[src/rtl/key_conditioner_pkg.sv]
// Shared state encoding and default 50 MHz timing for the key conditioner.
package key_conditioner_pkg;

  typedef enum logic [2:0] {
    IDLE         = 3'd0,
    PRESS_WAIT   = 3'd1,
    HELD         = 3'd2,
    REPEAT       = 3'd3,
    RELEASE_WAIT = 3'd4
  } kc_state_t;

  localparam int DEF_DATA_W          = 14;
  localparam int DEF_DEBOUNCE_CYCLES = 500_000;
  localparam int DEF_LONG_CYCLES     = 50_000_000;
  localparam int DEF_REPEAT_CYCLES   = 10_000_000;

  // Sizes the shared timing counter to the longest interval it must reach.
  function automatic int max3(input int a, input int b, input int c);
    int m;
    m = (a > b) ? a : b;
    return (m > c) ? m : c;
  endfunction

endpackage

[src/rtl/key_conditioner_sync2.sv]
// Two-flop synchroniser for asynchronous inputs, cleared by the active-low reset.
module sync2 #(
  parameter int W = 1
) (
  input  logic         clk,
  input  logic         reset,
  input  logic [W-1:0] d,
  output logic [W-1:0] q
);

  logic [W-1:0] meta;

  always_ff @(posedge clk or negedge reset) begin
    if (!reset) begin
      meta <= '0;
      q    <= '0;
    end else begin
      meta <= d;
      q    <= meta;
    end
  end

endmodule

[src/rtl/key_conditioner.sv]
// Button/switch conditioner: synchronises inputs, debounces the button and emits
// press, release, long-press and auto-repeat strobes with a captured switch word.
module key_conditioner
  import key_conditioner_pkg::*;
#(
  parameter int DATA_W          = DEF_DATA_W,
  parameter int DEBOUNCE_CYCLES = DEF_DEBOUNCE_CYCLES,
  parameter int LONG_CYCLES     = DEF_LONG_CYCLES,
  parameter int REPEAT_CYCLES   = DEF_REPEAT_CYCLES
) (
  input  logic              clk,
  input  logic              reset,
  input  logic              w_button,
  input  logic [DATA_W-1:0] switch,
  output logic              pressed,
  output logic              press,
  output logic              button_release,
  output logic              long_press,
  output logic              load,
  output logic [DATA_W-1:0] data_out
);

  localparam int MAX_CYC = max3(DEBOUNCE_CYCLES, LONG_CYCLES, REPEAT_CYCLES);
  localparam int CW      = $clog2(MAX_CYC);

  localparam logic [CW-1:0] DEB_LAST    = CW'(DEBOUNCE_CYCLES - 1);
  localparam logic [CW-1:0] LONG_LAST   = CW'(LONG_CYCLES - 1);
  localparam logic [CW-1:0] REPEAT_LAST = CW'(REPEAT_CYCLES - 1);

  logic              btn_n;
  logic              btn_s;
  logic [DATA_W-1:0] sw_s;
  kc_state_t         state;
  logic [CW-1:0]     cnt;

  // Invert before synchronising so btn_s reads 1 while the button is held.
  assign btn_n = ~w_button;

  sync2 #(.W(1)) u_sync_btn (
    .clk   (clk),
    .reset (reset),
    .d     (btn_n),
    .q     (btn_s)
  );

  sync2 #(.W(DATA_W)) u_sync_sw (
    .clk   (clk),
    .reset (reset),
    .d     (switch),
    .q     (sw_s)
  );

  // The button level is tested before any terminal count, so a bounce always wins.
  always_ff @(posedge clk or negedge reset) begin
    if (!reset) begin
      state          <= IDLE;
      cnt            <= '0;
      pressed        <= 1'b0;
      press          <= 1'b0;
      button_release <= 1'b0;
      long_press     <= 1'b0;
      load           <= 1'b0;
      data_out       <= '0;
    end else begin
      press          <= 1'b0;
      button_release <= 1'b0;
      long_press     <= 1'b0;
      load           <= 1'b0;
      case (state)
        IDLE: begin
          if (btn_s) begin
            state <= PRESS_WAIT;
            cnt   <= '0;
          end
        end
        PRESS_WAIT: begin
          if (!btn_s) begin
            state <= IDLE;
            cnt   <= '0;
          end else if (cnt == DEB_LAST) begin
            state    <= HELD;
            cnt      <= '0;
            pressed  <= 1'b1;
            press    <= 1'b1;
            load     <= 1'b1;
            data_out <= sw_s;
          end else begin
            cnt <= cnt + CW'(1);
          end
        end
        HELD: begin
          if (!btn_s) begin
            state <= RELEASE_WAIT;
            cnt   <= '0;
          end else if (cnt == LONG_LAST) begin
            state      <= REPEAT;
            cnt        <= '0;
            long_press <= 1'b1;
          end else begin
            cnt <= cnt + CW'(1);
          end
        end
        REPEAT: begin
          if (!btn_s) begin
            state <= RELEASE_WAIT;
            cnt   <= '0;
          end else if (cnt == REPEAT_LAST) begin
            cnt      <= '0;
            load     <= 1'b1;
            data_out <= sw_s;
          end else begin
            cnt <= cnt + CW'(1);
          end
        end
        RELEASE_WAIT: begin
          if (btn_s) begin
            state <= HELD;
            cnt   <= '0;
          end else if (cnt == DEB_LAST) begin
            state          <= IDLE;
            cnt            <= '0;
            pressed        <= 1'b0;
            button_release <= 1'b1;
          end else begin
            cnt <= cnt + CW'(1);
          end
        end
        default: begin
          state   <= IDLE;
          cnt     <= '0;
          pressed <= 1'b0;
        end
      endcase
    end
  end

endmodule
[config.mk]
export PLATFORM = asap7
export DESIGN_NAME = key_conditioner
export DESIGN_NICKNAME = d
export VERILOG_FILES = /design/src/rtl/key_conditioner_pkg.sv /design/src/rtl/key_conditioner_sync2.sv /design/src/rtl/key_conditioner.sv
export SDC_FILE = /design/constraint.sdc
export NUM_CORES = 1
export LEC_CHECK = 0
export ABC_AREA = 1
export BUFFER_PORTS_ARGS = -buffer_cell BUFx2_ASAP7_75t_R
export CELL_PAD_IN_SITES_DETAIL_PLACEMENT = 0
export CELL_PAD_IN_SITES_GLOBAL_PLACEMENT = 1
export CORE_MARGIN = 1.5
export CORE_UTILIZATION = 45
export CORNER = BC
export CTS_CLUSTER_DIAMETER = 40
export DETAILED_ROUTE_END_ITERATION = 10
export GPL_TIMING_DRIVEN = 0
export PLACE_DENSITY_LB_ADDON = 0.1
export SETUP_SLACK_MARGIN = 5.0
export SLEW_MARGIN = 40
export SYNTH_ARGS = -nofsm -noshare
export SYNTH_HDL_FRONTEND = slang
export SYNTH_SLANG_ARGS = --single-unit
export TNS_END_PERCENT = 10
[constraint.sdc]
# times in ps, capacitances in fF
create_clock -name clk -period 230 [get_ports clk]
set_clock_uncertainty 15 [all_clocks]
set_input_delay 23 -clock clk [delete_from_list [all_inputs] [get_ports clk]]
set_output_delay 23 -clock clk [all_outputs]
set_load 0.5 [all_outputs]
; ---- Word level (Yosys, flattened, before mapping)
; Index checks and enable logic that the tools add are counted.
[word_totals]
ram_bits = 0
mem_bits_ro = 0
latchBits = 0
word_cells = 78
memories = 0
register_bits = 78
[classes]
mux = 39
div_mod_pow = 0
bitwise = 2
shift = 0
n_mul = 0
n_reduce_logical = 6
n_eq_ne = 18
n_addsub = 1
n_lt_le_gt_ge = 0
[ops]
columns = op, count
row1 = 26-bit two-way mux, 8
row2 = 26-bit case mux with 5 select lines, 1
row3 = 14-bit two-way mux, 4
row4 = 14-bit case mux with 2 select lines, 1
row5 = "26-bit by 1-bit adder with 26-bit output, second input constant", 1
row6 = "26-bit by 19-bit equality test with 1-bit output, second input constant", 1
row7 = "26-bit by 24-bit equality test with 1-bit output, second input constant", 1
row8 = "26-bit equality test, second input constant", 1
row9 = 3-bit two-way mux, 8
row10 = 3-bit case mux with 5 select lines, 1
row11 = 5-bit AND reduction, 3
row12 = 1-bit two-way mux, 14
row13 = "2-bit != test, second input constant", 5
row14 = "3-bit by 2-bit equality test with 1-bit output, second input constant", 2
row15 = "2-bit by 1-bit != test with 1-bit output, second input constant", 3
row16 = "3-bit != test, second input constant", 2
row17 = "3-bit by 1-bit equality test with 1-bit output, second input constant", 1
row18 = "3-bit equality test, second input constant", 1
row19 = 3-bit logical NOT, 1
row20 = "3-bit by 2-bit != test with 1-bit output, second input constant", 1
row21 = 1-bit case mux with 3 select lines, 1
row22 = 3-bit OR reduction, 1
row23 = 1-bit inverter, 2
row24 = 1-bit case mux with 2 select lines, 1
row25 = 2-bit nonzero test, 1

; ---- Logic depth before layout (Yosys ltp)
; Gate-level depths: netlist of the first run.
[depth]
depth_word = 4
mapped_depth = 12
depth_no_buf = 10

; ---- Modules after synthesis
; From an unflattened synthesis of the first run, not the netlist that was laid out.
[unflattened]
hier_cells = 496
area_unflattened_um2 = 69.051
[modules_own_cells]
columns = module, n_inst, area_each_um2, cells_each, seq_area_each_um2
row1 = key_conditioner, 1, 55.404, 434, 18.196
row2 = sync2 at u_sync_sw, 1, 12.699, 57, 10.614
row3 = sync2 at u_sync_btn, 1, 0.948, 5, 0.758

; ---- Least setup slack after synthesis of the first run
; OpenSTA, ideal clock, no wires.
[synth_timing]
kind = flip-flop to flip-flop
from = register cnt[10]
to = register cnt[17]
required_time_ps = 199.9
arrival_ps = 219.7
path_stages_with_launch = 11
path_buffers = 1
slack_ps = -19.8
period_less_slack_ps = 249.8
path_cell_list = DFFASRHQNx1 -> NAND2x2 -> NOR2x1 -> NAND2x1 -> NOR2x1 -> NAND2x1 -> OAI21x1 -> NAND2x2 -> NOR2x2 -> BUFx12f -> AOI21x1
[synth_via]
elab_chain_cells = 4
word_cells_on_any_way = 12
cone_classes = add/sub: 1 / eq/ne: 3 / mux: 8
[synth_lines]
columns = item, line_no
row1 = from (decl), key_conditioner.sv:34  ; logic [CW-1:0] cnt;
row2 = from (signal assigned), key_conditioner.sv:88  ; cnt <= cnt + CW'(1);
row3 = from (signal assigned), key_conditioner.sv:100  ; cnt <= cnt + CW'(1);
row4 = from (signal assigned), key_conditioner.sv:112  ; cnt <= cnt + CW'(1);
row5 = "26-bit by 1-bit adder with 26-bit output, or another cell as far along", n/a
row6 = "26-bit two-way mux, on equally long branches (2 in series)", n/a
row7 = 26-bit case mux with 5 select lines *, key_conditioner.sv:69  ; case (state)
; Every way passes the cells marked *; elsewhere a longest branch is shown, timed or not.
; A chain may end at the register's enable or synchronous reset.

; ---- Worst setup path after layout of the first run
; Same ends and word-level chain as after synthesis.

==> out/results.md, run 1 <==
• **H-tree lvl count** 3
• **Syn. warnings** 1
• **kind of start point of the critical path** register
• **antenna viol nets, final** 0
• **Total Die Area** 226 um2
• **number of I/O pins** 36
• **CP bufs+invs** 2
• **DRC errors left** 0
• **part of the total power dissipated in the clock network** 0.242
• **leakage power of the design** 47.2 nW
• **Die Y** 15.0 um
• **Main synth FF type** DFFASRHQNx1_ASAP7_75t_R
• **post-layout min period** 237 ps
• **count leader, synth** INVx1_ASAP7_75t_R
• **internal power component** 0.864 mW
• **Worst-Margin Slew** 55.4 ps
• **worst-case setup margin in the final layout** -7.21 ps
• **startpoint of the worst-slack reg-to-reg timing path** cnt[10]$_DFFE_PN0P_
• **placed standard-cell area** 73.6 um2
• **WL final** 1190 um
• **number of buffers added by the clock tree synthesis step** 9
• **# diodes** 0
• **Layout Utilization** 0.606
• **cell types with the highest counts after synthesis** 84 x INVx1_ASAP7_75t_R, 78 x DFFASRHQNx1_ASAP7_75t_R, 61 x NAND2x1_ASAP7_75t_R, 59 x NOR2x1_ASAP7_75t_R, 33 x OAI21x1_ASAP7_75t_R
• **row cnt** 44
• **total of flip-flops plus latches after synthesis** 78
• **Max Buffers Root-to-Sink** 2
• **relative slew slack** 0.827
• **Overflow after GRT** 0
• **count of vias placed by the detailed router** 4268
• **count of final setup violators** 35
• **root buffer cell** BUFx4_ASAP7_75t_R
• **ys async rst share** 1.00
• **Period Utilization, post-route** 1.03
• **top cell family by delay on the critical path** simple AND/OR/NAND/NOR gates
• **cell area after synthesis** 65.1 um2
• **final max-slew violation count** 0
• **post-route cell area** 86.3 um2
• **Placer Congestion** 0.522
• **CTS tree** built
• **M4 Routed Length** 58 um
• **via count normalized by instance count** 5.42
• **library cell contributing the largest single delay on the critical path** DFFASRHQNx1_ASAP7_75t_R
• **crit path cell chain** NAND2x2, INVx3, NAND3x1, NOR2x1, NAND2x1, NAND3x1, NAND2x2, NOR2x2, BUFx6f, AOI21x1
• **Final Instance Count excl. Fillers** 787
• **clock latency at the later pin of the worst-skew pair** 49 ps
• **Overall Power** 1.46 mW
• **post-synth top area cell** DFFASRHQNx1_ASAP7_75t_R
• **outcome** complete, but fails checks
• **global-route wire length before repair** 1910 um
• **switch share** 0.409
• **area growth from synthesis to layout** 32.5%
• **setup repair after global routing missed its margin** true
• **total routing usage reported by global routing** 0.0663
• **part of the power in registers** 0.351
• **total power per unit cell area** 16900 mW/mm2
• **critical path peak fanout** 5
• **vias in the first global route** 3956
• **post-synthesis sequential area ratio** 0.454
• **post-synthesis area per instance** 0.143 um2
• **combinational share of power** 0.407
• **Min Hold Slack** 2.50 ps
• **data required time of the worst path** 250 ps
• **post-CTS clock slew at the launch and capture registers of the worst setup and hold paths** 21 ps
• **drt first pass iters** 4
• **pin count of the biggest net entering global routing** 79
• **area of the core** 142 um2
• **failing checks** setup timing
• **leading cell types by total area after synthesis** DFFASRHQNx1_ASAP7_75t_R 45%, NAND2x1_ASAP7_75t_R 8.2%, NOR2x1_ASAP7_75t_R 7.9%
• **WL/cell** 1.52 um
• **maximum cell stage delay along the critical path** 54 ps
• **final hold viol count** 0
• **NumNets Final** 711
• **Max IR drop VDD** 4.28 mV
• **Yosys top cell area share** 0.454
• **sum of negative setup slack** -143 ps
• **power dissipated by switching net loads** 0.598 mW
• **class of the tightest hold or removal check** input pin to asynchronous set/reset pin
• **Inst Count DP** 656
• **sort of element at the end of the critical path** register
• **1st-iter DRT viols** 48
• **die span in x** 15.0 um
• **cells after synthesis** 456
• **initial cell density of the core** 0.457
• **library cells used by synthesis** 29
• **worst setup path start** cnt[10]$_DFFE_PN0P_
• **max frequency** 4.22 GHz
• **CTS sink cnt** 78
• **critical path arrival** 258 ps
• **share of layout cells above drive strength 1** 0.371
• **HPWL Detailed** 817 um
• **M3 wirelength from detailed routing** 618 um
• **total of buffers placed on input and output ports** 35
• **max-cap violation count** 0
• **kind of critical path** register to register
• **Placement Setup Slack** -43.6 ps
• **M2 routed wirelength after detailed routing** 481 um
==> worst paths after layout <==
check | to | slack, ps | depth (start not counted)
max | cnt[17]$_DFFE_PN0P_ | -7 | 10
min | data_out[4]$_DFFE_PN0P_ | 3 | 5
max reg2reg | cnt[17]$_DFFE_PN0P_ | -7 | 10
min reg2reg | u_sync_sw.q[2]$_DFF_PN0_ | 14 | 1
max in group asynchronous | cnt[14]$_DFFE_PN0P_ | 171 | 5
min in group clk | u_sync_sw.meta[10]$_DFF_PN0_ | 4 | 5
==> layout by cell type (no fill, tap or decap), drive strengths merged <==
master	n
XOR2	12
AND3	15
NAND3	13
NAND2	75
XNOR2	2
AO21	11
NOR2	78
BUF	172
CKINVDC	1
OAI21	33
OR2	2
AND4	2
OA21	4
TIEHI	78
INV	97
AOI21	6
AND2	11
OR4	3
DFFASRHQN	78
NOR3	6
==> kinds of logic after synthesis <==
logic type / Yosys count / share of synthesized area
XOR/XNOR: 14 / 0.0345
AND/OR/NAND/NOR: 205 / 0.330
buffers and inverters: 104 / 0.0902
flip-flops: 78 / 0.454
AO/OA/AOI/OAI: 54 / 0.0909
other: 1 / 0.000672
==> layout make-up <==
class	count	area [um2]
inverter	92	4.24
clock inverter	6	0.831
sequential	78	29.6
tap	88	2.57
buffer	12	1.72
tie	78	3.41
timing repair buffer	150	12.6
fill	778	56.1
clock buffer	10	1.15
multi-input combinational	273	30.2
==> power by group through the flow <==
stage / combinational (mW) / clock, mW / sequential [mW]
after floorplan: 0.398 / 0 / 0.522
after detailed placement: 0.501 / 0 / 0.529
after CTS: 0.569 / 0.361 / 0.514
final: 0.594 / 0.354 / 0.513
after global routing: 0.627 / 0.380 / 0.518
after global placement: 0.498 / 0 / 0.527
==> metal layers <==
metal / vias to the layer above / part of all wire / track usage
M7: - / 0 / 0
M4: 27 / 0.049 / 0.0142
M6: 0 / 0 / 0
M1: 1760 / - / -
M5: 0 / 0.028 / 0.0230
M3: 120 / 0.52 / 0.137
M2: 2361 / 0.40 / 0.148
==> registers in the layout, indices dropped and copies added, names as in the netlist <==
signal	flops
load	1
u_sync_sw.meta	14
data_out	14
button_release	1
cnt	26
long_press	1
press	1
pressed	1
u_sync_btn.q	1
state	3
u_sync_btn.meta	1
u_sync_sw.q	14
==> tightest hold or removal path, cell delays in order <==
cell and delay [ps]:
BUFx2_ASAP7_75t_R 10, BUFx2_ASAP7_75t_R 11, BUFx2_ASAP7_75t_R 12, BUFx3_ASAP7_75t_R 15, BUFx16f_ASAP7_75t_R 17
==> what timing repair did <==
item | CTS | global route
pin swaps | 19 | 28
cloned | 0 | 1
resized for setup | 7 | 7
endpoints found under the setup margin | 42 | 42
setup buffers | 36 | 12
endpoints found under the hold margin | 79 | 78
hold buffers | 61 | 3
Note: power is estimated with default switching activity, not from simulation.
==> inputs of run 2 (changes only) <==
--- a/config.mk
+++ b/config.mk
@@ -16,7 +16,7 @@
 export DETAILED_ROUTE_END_ITERATION = 10
 export GPL_TIMING_DRIVEN = 0
 export PLACE_DENSITY_LB_ADDON = 0.1
-export SETUP_SLACK_MARGIN = 5.0
+export SETUP_SLACK_MARGIN = 20.0
 export SLEW_MARGIN = 40
 export SYNTH_ARGS = -nofsm -noshare
 export SYNTH_HDL_FRONTEND = slang
==> run 2 against run 1 <==
Against the previous run:
- the flow still finishes with violations (setup timing)
- global-route usage is the same
- clock power is essentially flat
- total power is essentially flat
- die area is the same
- largest cell class unchanged
==> out/results.md, run 2 (synthesized netlist as in run 1, its figures left out) <==
• **outcome** complete, but fails checks
• **failing checks** setup timing
• **WL/cell** 1.52 um, about the same
• **top cell family by delay on the critical path** simple AND/OR/NAND/NOR gates
• **number of buffers added by the clock tree synthesis step** 9, unchanged
• **initial cell density of the core** 0.457, unchanged
• **Max IR drop VDD** 4.28 mV, about the same
• **Die Y** 15.0 um, unchanged
• **post-CTS clock slew at the launch and capture registers of the worst setup and hold paths** 21 ps, about the same
• **crit path cell chain** NAND2x2, INVx3, NAND3x1, NOR2x1, NAND2x1, NAND3x1, NAND2x2, NOR2x2, BUFx6f, AOI21x1
• **placed standard-cell area** 73.6 um2, unchanged
• **critical path arrival** 258 ps, about the same
• **antenna viol nets, final** 0, unchanged
• **total power per unit cell area** 16900 mW/mm2, about the same
• **M2 routed wirelength after detailed routing** 482 um, +0.21%
• **DRC errors left** 0, unchanged
• **1st-iter DRT viols** 53, +10%
• **drt first pass iters** 4, unchanged
• **critical path peak fanout** 5, unchanged
• **Reg with most FFs** cnt
• **clock latency at the later pin of the worst-skew pair** 49 ps, about the same
• **number of I/O pins** 36, unchanged
• **Overall Power** 1.46 mW, about the same
• **library cell contributing the largest single delay on the critical path** DFFASRHQNx1_ASAP7_75t_R
• **class of the tightest hold or removal check** input pin to asynchronous set/reset pin
• **internal power component** 0.864 mW, about the same
• **commonest non-fill, non-tap cell in the layout** BUFx2_ASAP7_75t_R
• **area growth from synthesis to layout** 32.5%, unchanged
• **CTS tree** built
• **# diodes** 0, unchanged
• **max-cap violation count** 0, unchanged
• **Final Instance Count excl. Fillers** 787, unchanged
• **worst-case setup margin in the final layout** -7.20 ps, +0.0131 ps
• **part of the power in registers** 0.351, about the same
• **setup repair after global routing missed its margin** true
• **share of layout cells above drive strength 1** 0.371, unchanged
• **NumNets Final** 711, unchanged
• **via count normalized by instance count** 5.43, about the same
• **total routing usage reported by global routing** 0.0663, unchanged
• **kind of start point of the critical path** register
• **M3 wirelength from detailed routing** 618 um, unchanged
• **Total Die Area** 226 um2, unchanged
• **power dissipated by switching net loads** 0.598 mW, about the same
• **Max Buffers Root-to-Sink** 2, unchanged
• **HPWL Detailed** 817 um, unchanged
• **vias in the first global route** 3956, unchanged
• **final max-slew violation count** 0, unchanged
• **WL final** 1200 um, about the same
• **combinational share of power** 0.407, about the same
• **commonest cells after routing, fill and taps aside** 98 x BUFx2_ASAP7_75t_R, 83 x INVx1_ASAP7_75t_R, 78 x DFFASRHQNx1_ASAP7_75t_R, 78 x TIEHIx1_ASAP7_75t_R, 59 x NAND2x1_ASAP7_75t_R
• **Overflow after GRT** 0, unchanged
• **total of buffers placed on input and output ports** 35, unchanged
• **post-route cell area** 86.3 um2, unchanged
• **area of the core** 142 um2, unchanged
• **Placer Congestion** 0.522, unchanged
• **Placement Setup Slack** -43.6 ps, unchanged
• **CTS sink cnt** 78, unchanged
• **switch share** 0.409, about the same
• **pin count of the biggest net entering global routing** 79, unchanged
• **CP bufs+invs** 2, unchanged
• **Worst-Margin Slew** 55.4 ps, unchanged
• **max frequency** 4.22 GHz, about the same
• **count of vias placed by the detailed router** 4271, +0.070%
• **sort of element at the end of the critical path** register
• **part of the total power dissipated in the clock network** 0.242, about the same
• **count of final setup violators** 35, unchanged
• **relative slew slack** 0.827, unchanged
• **global-route wire length before repair** 1910 um, unchanged
• **die span in x** 15.0 um, unchanged
• **row cnt** 44, unchanged
• **maximum cell stage delay along the critical path** 54 ps, about the same
• **Inst Count DP** 656, unchanged
• **Period Utilization, post-route** 1.03, about the same
• **leakage power of the design** 47.2 nW, about the same
• **data required time of the worst path** 250 ps, about the same
• **final hold viol count** 0, unchanged
• **root buffer cell** BUFx4_ASAP7_75t_R
• **max FFs per register** 26, unchanged
• **H-tree lvl count** 3, unchanged
• **kind of critical path** register to register
• **post-layout min period** 237 ps, -0.0131 ps
• **M4 Routed Length** 58 um, unchanged
-- run 2: cell counts in the layout (fill, tap and decap cells not counted) --
Identical to the previous run, type by type.
-- run 2: worst paths after layout --
path                                                  start  cells after the start                           end  slack (ps)
worst max-delay path                    cnt[10]$_DFFE_PN0P_                     10           cnt[17]$_DFFE_PN0P_          -7
worst min-delay path                                  reset                      5       data_out[4]$_DFFE_PN0P_           3
worst max register to register          cnt[10]$_DFFE_PN0P_                     10           cnt[17]$_DFFE_PN0P_          -7
worst min register to register  u_sync_sw.meta[2]$_DFF_PN0_                      1      u_sync_sw.q[2]$_DFF_PN0_          14
max in group asynchronous                             reset                      5           cnt[14]$_DFFE_PN0P_         171
min in group clk                                 switch[10]                      5  u_sync_sw.meta[10]$_DFF_PN0_           4
-- run 2: per-layer routing --
layer | vias up | global-route usage | part of all wire
M7 | - | 0 | 0
M6 | 0 | 0 | 0
M5 | 0 | 0.0230 | 0.028
M4 | 27 | 0.0142 | 0.049
M3 | 120 | 0.137 | 0.52
M2 | 2364 | 0.148 | 0.40
M1 | 1760 | - | -
-- run 2: timing repair --
item | in CTS | in global routing
setup buffers | 36 | 12
cloned | 0 | 1
pin swaps | 19 | 32
resized for setup | 7 | 7
setup endpoints to repair | 43 | 43
endpoints found under the hold margin | 79 | 78
hold buffers | 61 | 3
-- run 2: per-stage QoR --
stage / hold WS [ps] / util / setup TNS [ps]
final: 2.50 / 0.606 / -143
after global routing: 1.29 / 0.606 / -362
after CTS: 1.28 / 0.590 / -120
after detailed placement: 9.13 / 0.517 / -978
after global placement: 9.09 / 0.517 / -948
after floorplan: -8.90 / - / -181
-- run 2: layout make-up --
| cell class | instances | area (um2) |
|---|---|---|
| repair buffers | 150 | 12.6 |
| clock buffers | 10 | 1.15 |
| fillers | 778 | 56.1 |
| multi-input cells | 273 | 30.2 |
| flip-flops and latches | 78 | 29.6 |
| clock inverters | 6 | 0.831 |
| inverters | 92 | 4.24 |
| plain buffers | 12 | 1.72 |
| tie cells | 78 | 3.41 |
| well taps | 88 | 2.57 |
-- run 2: power by group through the flow --
| stage | Sequential [mW] | Clock (mW) | Combinational, mW |
|---|---|---|---|
| floorplan | 0.522 | 0 | 0.398 |
| global placement | 0.527 | 0 | 0.498 |
| detailed placement | 0.529 | 0 | 0.501 |
| CTS | 0.514 | 0.361 | 0.569 |
| global route | 0.518 | 0.380 | 0.628 |
| finish | 0.513 | 0.354 | 0.595 |
-- run 2: worst register-to-register path: stages (launching register included) --
cell                     delay, ps
DFFASRHQNx1_ASAP7_75t_R         54
NAND2x2_ASAP7_75t_R             23
INVx3_ASAP7_75t_R               12
NAND3x1_ASAP7_75t_R             12
NOR2x1_ASAP7_75t_R              11
NAND2x1_ASAP7_75t_R             14
NAND3x1_ASAP7_75t_R             12
NAND2x2_ASAP7_75t_R             16
NOR2x2_ASAP7_75t_R              19
BUFx6f_ASAP7_75t_R              23
AOI21x1_ASAP7_75t_R             11
==> inputs of run 3 (changes only) <==
--- a/config.mk
+++ b/config.mk
@@ -15,6 +15,7 @@
 export CTS_CLUSTER_DIAMETER = 40
 export DETAILED_ROUTE_END_ITERATION = 10
 export GPL_TIMING_DRIVEN = 0
+export HOLD_SLACK_MARGIN = 6.0
 export PLACE_DENSITY_LB_ADDON = 0.1
 export SETUP_SLACK_MARGIN = 20.0
 export SLEW_MARGIN = 40
==> run 3 against run 2 <==
Against the previous run:
- the run still ends with setup timing unresolved
- largest power group unchanged
- global-route usage up 0.17 points
- worst hold slack better by 11 ps
- highest routed layer unchanged
- largest cell class unchanged
- die area unchanged
- cell count up 1.7%
- sequential cell count unchanged
==> out/results.md, run 3 (synthesized netlist as in run 1, its figures left out) <==
• **kind of start point of the critical path** register
• **total power per unit cell area** 16900 mW/mm2, -0.45%
• **drt first pass iters** 4, unchanged
• **commonest cells after routing, fill and taps aside** 113 x BUFx2_ASAP7_75t_R, 83 x INVx1_ASAP7_75t_R, 78 x DFFASRHQNx1_ASAP7_75t_R, 78 x TIEHIx1_ASAP7_75t_R, 59 x NAND2x1_ASAP7_75t_R
• **Total Die Area** 226 um2, unchanged
• **post-CTS clock slew at the launch and capture registers of the worst setup and hold paths** 20 ps, about the same
• **post-route cell area** 86.7 um2, +0.46%
• **total routing usage reported by global routing** 0.0680, +0.00169
• **1st-iter DRT viols** 76, +43%
• **relative slew slack** 0.540, -0.287
• **Placer Congestion** 0.522, unchanged
• **data required time of the worst path** 250 ps, about the same
• **Inst Count DP** 656, unchanged
• **pin count of the biggest net entering global routing** 58, -27%
• **vias in the first global route** 4062, +2.7%
• **via count normalized by instance count** 5.39, -0.77%
• **area of the core** 142 um2, unchanged
• **failing checks** setup timing
• **count of vias placed by the detailed router** 4308, +0.87%
• **clock latency at the later pin of the worst-skew pair** 49 ps, about the same
• **WL/cell** 1.51 um, -0.55%
• **top routing layer in use** M5
• **Placement Setup Slack** -43.6 ps, unchanged
• **final max-slew violation count** 0, unchanged
• **worst-case setup margin in the final layout** -6.95 ps, +0.250 ps
• **H-tree lvl count** 3, unchanged
• **critical path peak fanout** 5, unchanged
• **post-layout min period** 237 ps, -0.250 ps
• **Max IR drop VDD** 4.47 mV, +4.3%
• **row cnt** 44, unchanged
• **WL final** 1210 um, +1.1%
• **Reg with most FFs** cnt
• **critical path arrival** 257 ps, about the same
• **Die Y** 15.0 um, unchanged
• **HPWL Detailed** 817 um, unchanged
• **NumNets Final** 724, +1.8%
• **Period Utilization, post-route** 1.03, -0.00109
• **number of filler cells placed in the layout** 765, -1.7%
• **sort of element at the end of the critical path** register
• **M4 Routed Length** 52 um, -10%
• **M2 routed wirelength after detailed routing** 489 um, +1.5%
• **commonest non-fill, non-tap cell in the layout** BUFx2_ASAP7_75t_R
• **max frequency** 4.22 GHz, +0.11%
• **root buffer cell** BUFx4_ASAP7_75t_R
• **Overflow after GRT** 0, unchanged
• **total of buffers placed on input and output ports** 35, unchanged
• **DRC errors left** 0, unchanged
• **antenna viol nets, final** 0, unchanged
• **area growth from synthesis to layout** 33.1%
• **number of I/O pins** 36, unchanged
• **Worst-Margin Slew** 147 ps, +91.7 ps
• **final hold viol count** 0, unchanged
• **count of final setup violators** 35, unchanged
• **number of buffers added by the clock tree synthesis step** 9, unchanged
• **Layout Utilization** 0.609, +0.00276
• **Max Buffers Root-to-Sink** 2, unchanged
• **Final Instance Count excl. Fillers** 800, +1.7%
• **# diodes** 0, unchanged
• **initial cell density of the core** 0.457, unchanged
• **CTS sink cnt** 78, unchanged
• **M3 wirelength from detailed routing** 630 um, +1.9%
• **placed standard-cell area** 73.6 um2, unchanged
• **class of the tightest hold or removal check** input pin to asynchronous set/reset pin
• **leakage power of the design** 47.1 nW, -0.29%
• **outcome** complete, but fails checks
• **max FFs per register** 26, unchanged
• **CTS tree** built
• **setup repair after global routing missed its margin** true
• **die span in x** 15.0 um, unchanged
• **share of layout cells above drive strength 1** 0.382, +0.0115
• **global-route wire length before repair** 1960 um, +2.8%
• **kind of critical path** register to register
• **max-cap violation count** 0, unchanged
-- run 3: layer usage --
| metal | vias up | global-route usage |
|---|---|---|
| M4 | 27 | 0.0142 |
| M1 | 1786 | - |
| M5 | 0 | 0.0235 |
| M3 | 116 | 0.143 |
| M6 | 0 | 0 |
| M7 | - | 0 |
| M2 | 2379 | 0.149 |
-- run 3: worst max-delay path: stages (launching register included) --
cell and delay (ps):
DFFASRHQNx1_ASAP7_75t_R 46, BUFx3_ASAP7_75t_R 19, NOR2x1_ASAP7_75t_R 12, NAND2x1_ASAP7_75t_R 15, INVx1_ASAP7_75t_R 10, NAND3x1_ASAP7_75t_R 20
NOR2x2_ASAP7_75t_R 22, NAND2x2_ASAP7_75t_R 18, NOR2x1_ASAP7_75t_R 13, XOR2x2_ASAP7_75t_R 22, NOR2x1_ASAP7_75t_R 7
-- run 3: what timing repair did --
action                                  CTS  global route
hold buffers                             79             0
pin swaps                                19            30
setup buffers                            36            12
endpoints found under the setup margin   43            43
gates cloned                              0             1
endpoints found under the hold margin    93             0
gates resized for setup                   7             6
-- run 3: final timing paths --
kind / from / end / slack [ps] / cells past startpoint
max: cnt[4]$_DFFE_PN0P_ / cnt[18]$_DFFE_PN0P_ / -7 / 10
min: reset / u_sync_sw.q[4]$_DFF_PN0_ / 13 / 4
max reg2reg: cnt[4]$_DFFE_PN0P_ / cnt[18]$_DFFE_PN0P_ / -7 / 10
min reg2reg: u_sync_sw.meta[2]$_DFF_PN0_ / u_sync_sw.q[2]$_DFF_PN0_ / 14 / 1
max in group asynchronous: reset / u_sync_sw.meta[12]$_DFF_PN0_ / 114 / 5
min in group clk: u_sync_sw.meta[2]$_DFF_PN0_ / u_sync_sw.q[2]$_DFF_PN0_ / 14 / 1
-- run 3: per-stage QoR --
step | hold WS [ps] | power [mW] | setup TNS [ps]
floorplan | -8.90 | 0.920 | -181
global placement | 9.09 | 1.02 | -948
detailed placement | 9.13 | 1.03 | -978
CTS | 13.1 | 1.45 | -120
global route | 13.7 | 1.53 | -364
finish | 13.2 | 1.46 | -137
-- run 3: report_power, final --
| part | internal (mW) | switching, mW |
|---|---|---|
| Clock | 0.144 | 0.210 |
| Sequential | 0.465 | 0.0485 |
| Combinational | 0.255 | 0.339 |
| Total | 0.865 | 0.598 |
-- run 3: layout make-up --
type | instances | area [um2] | share of cell area
Tap cell | 88 | 2.57 | 0.0296
Sequential cell | 78 | 29.6 | 0.341
Timing Repair Buffer | 163 | 13.0 | 0.150
Buffer | 12 | 1.72 | 0.0198
Clock buffer | 10 | 1.15 | 0.0133
Multi-Input combinational cell | 273 | 30.2 | 0.348
Tie cell | 78 | 3.41 | 0.0394
Inverter | 92 | 4.24 | 0.0489
Clock inverter | 6 | 0.831 | 0.00959
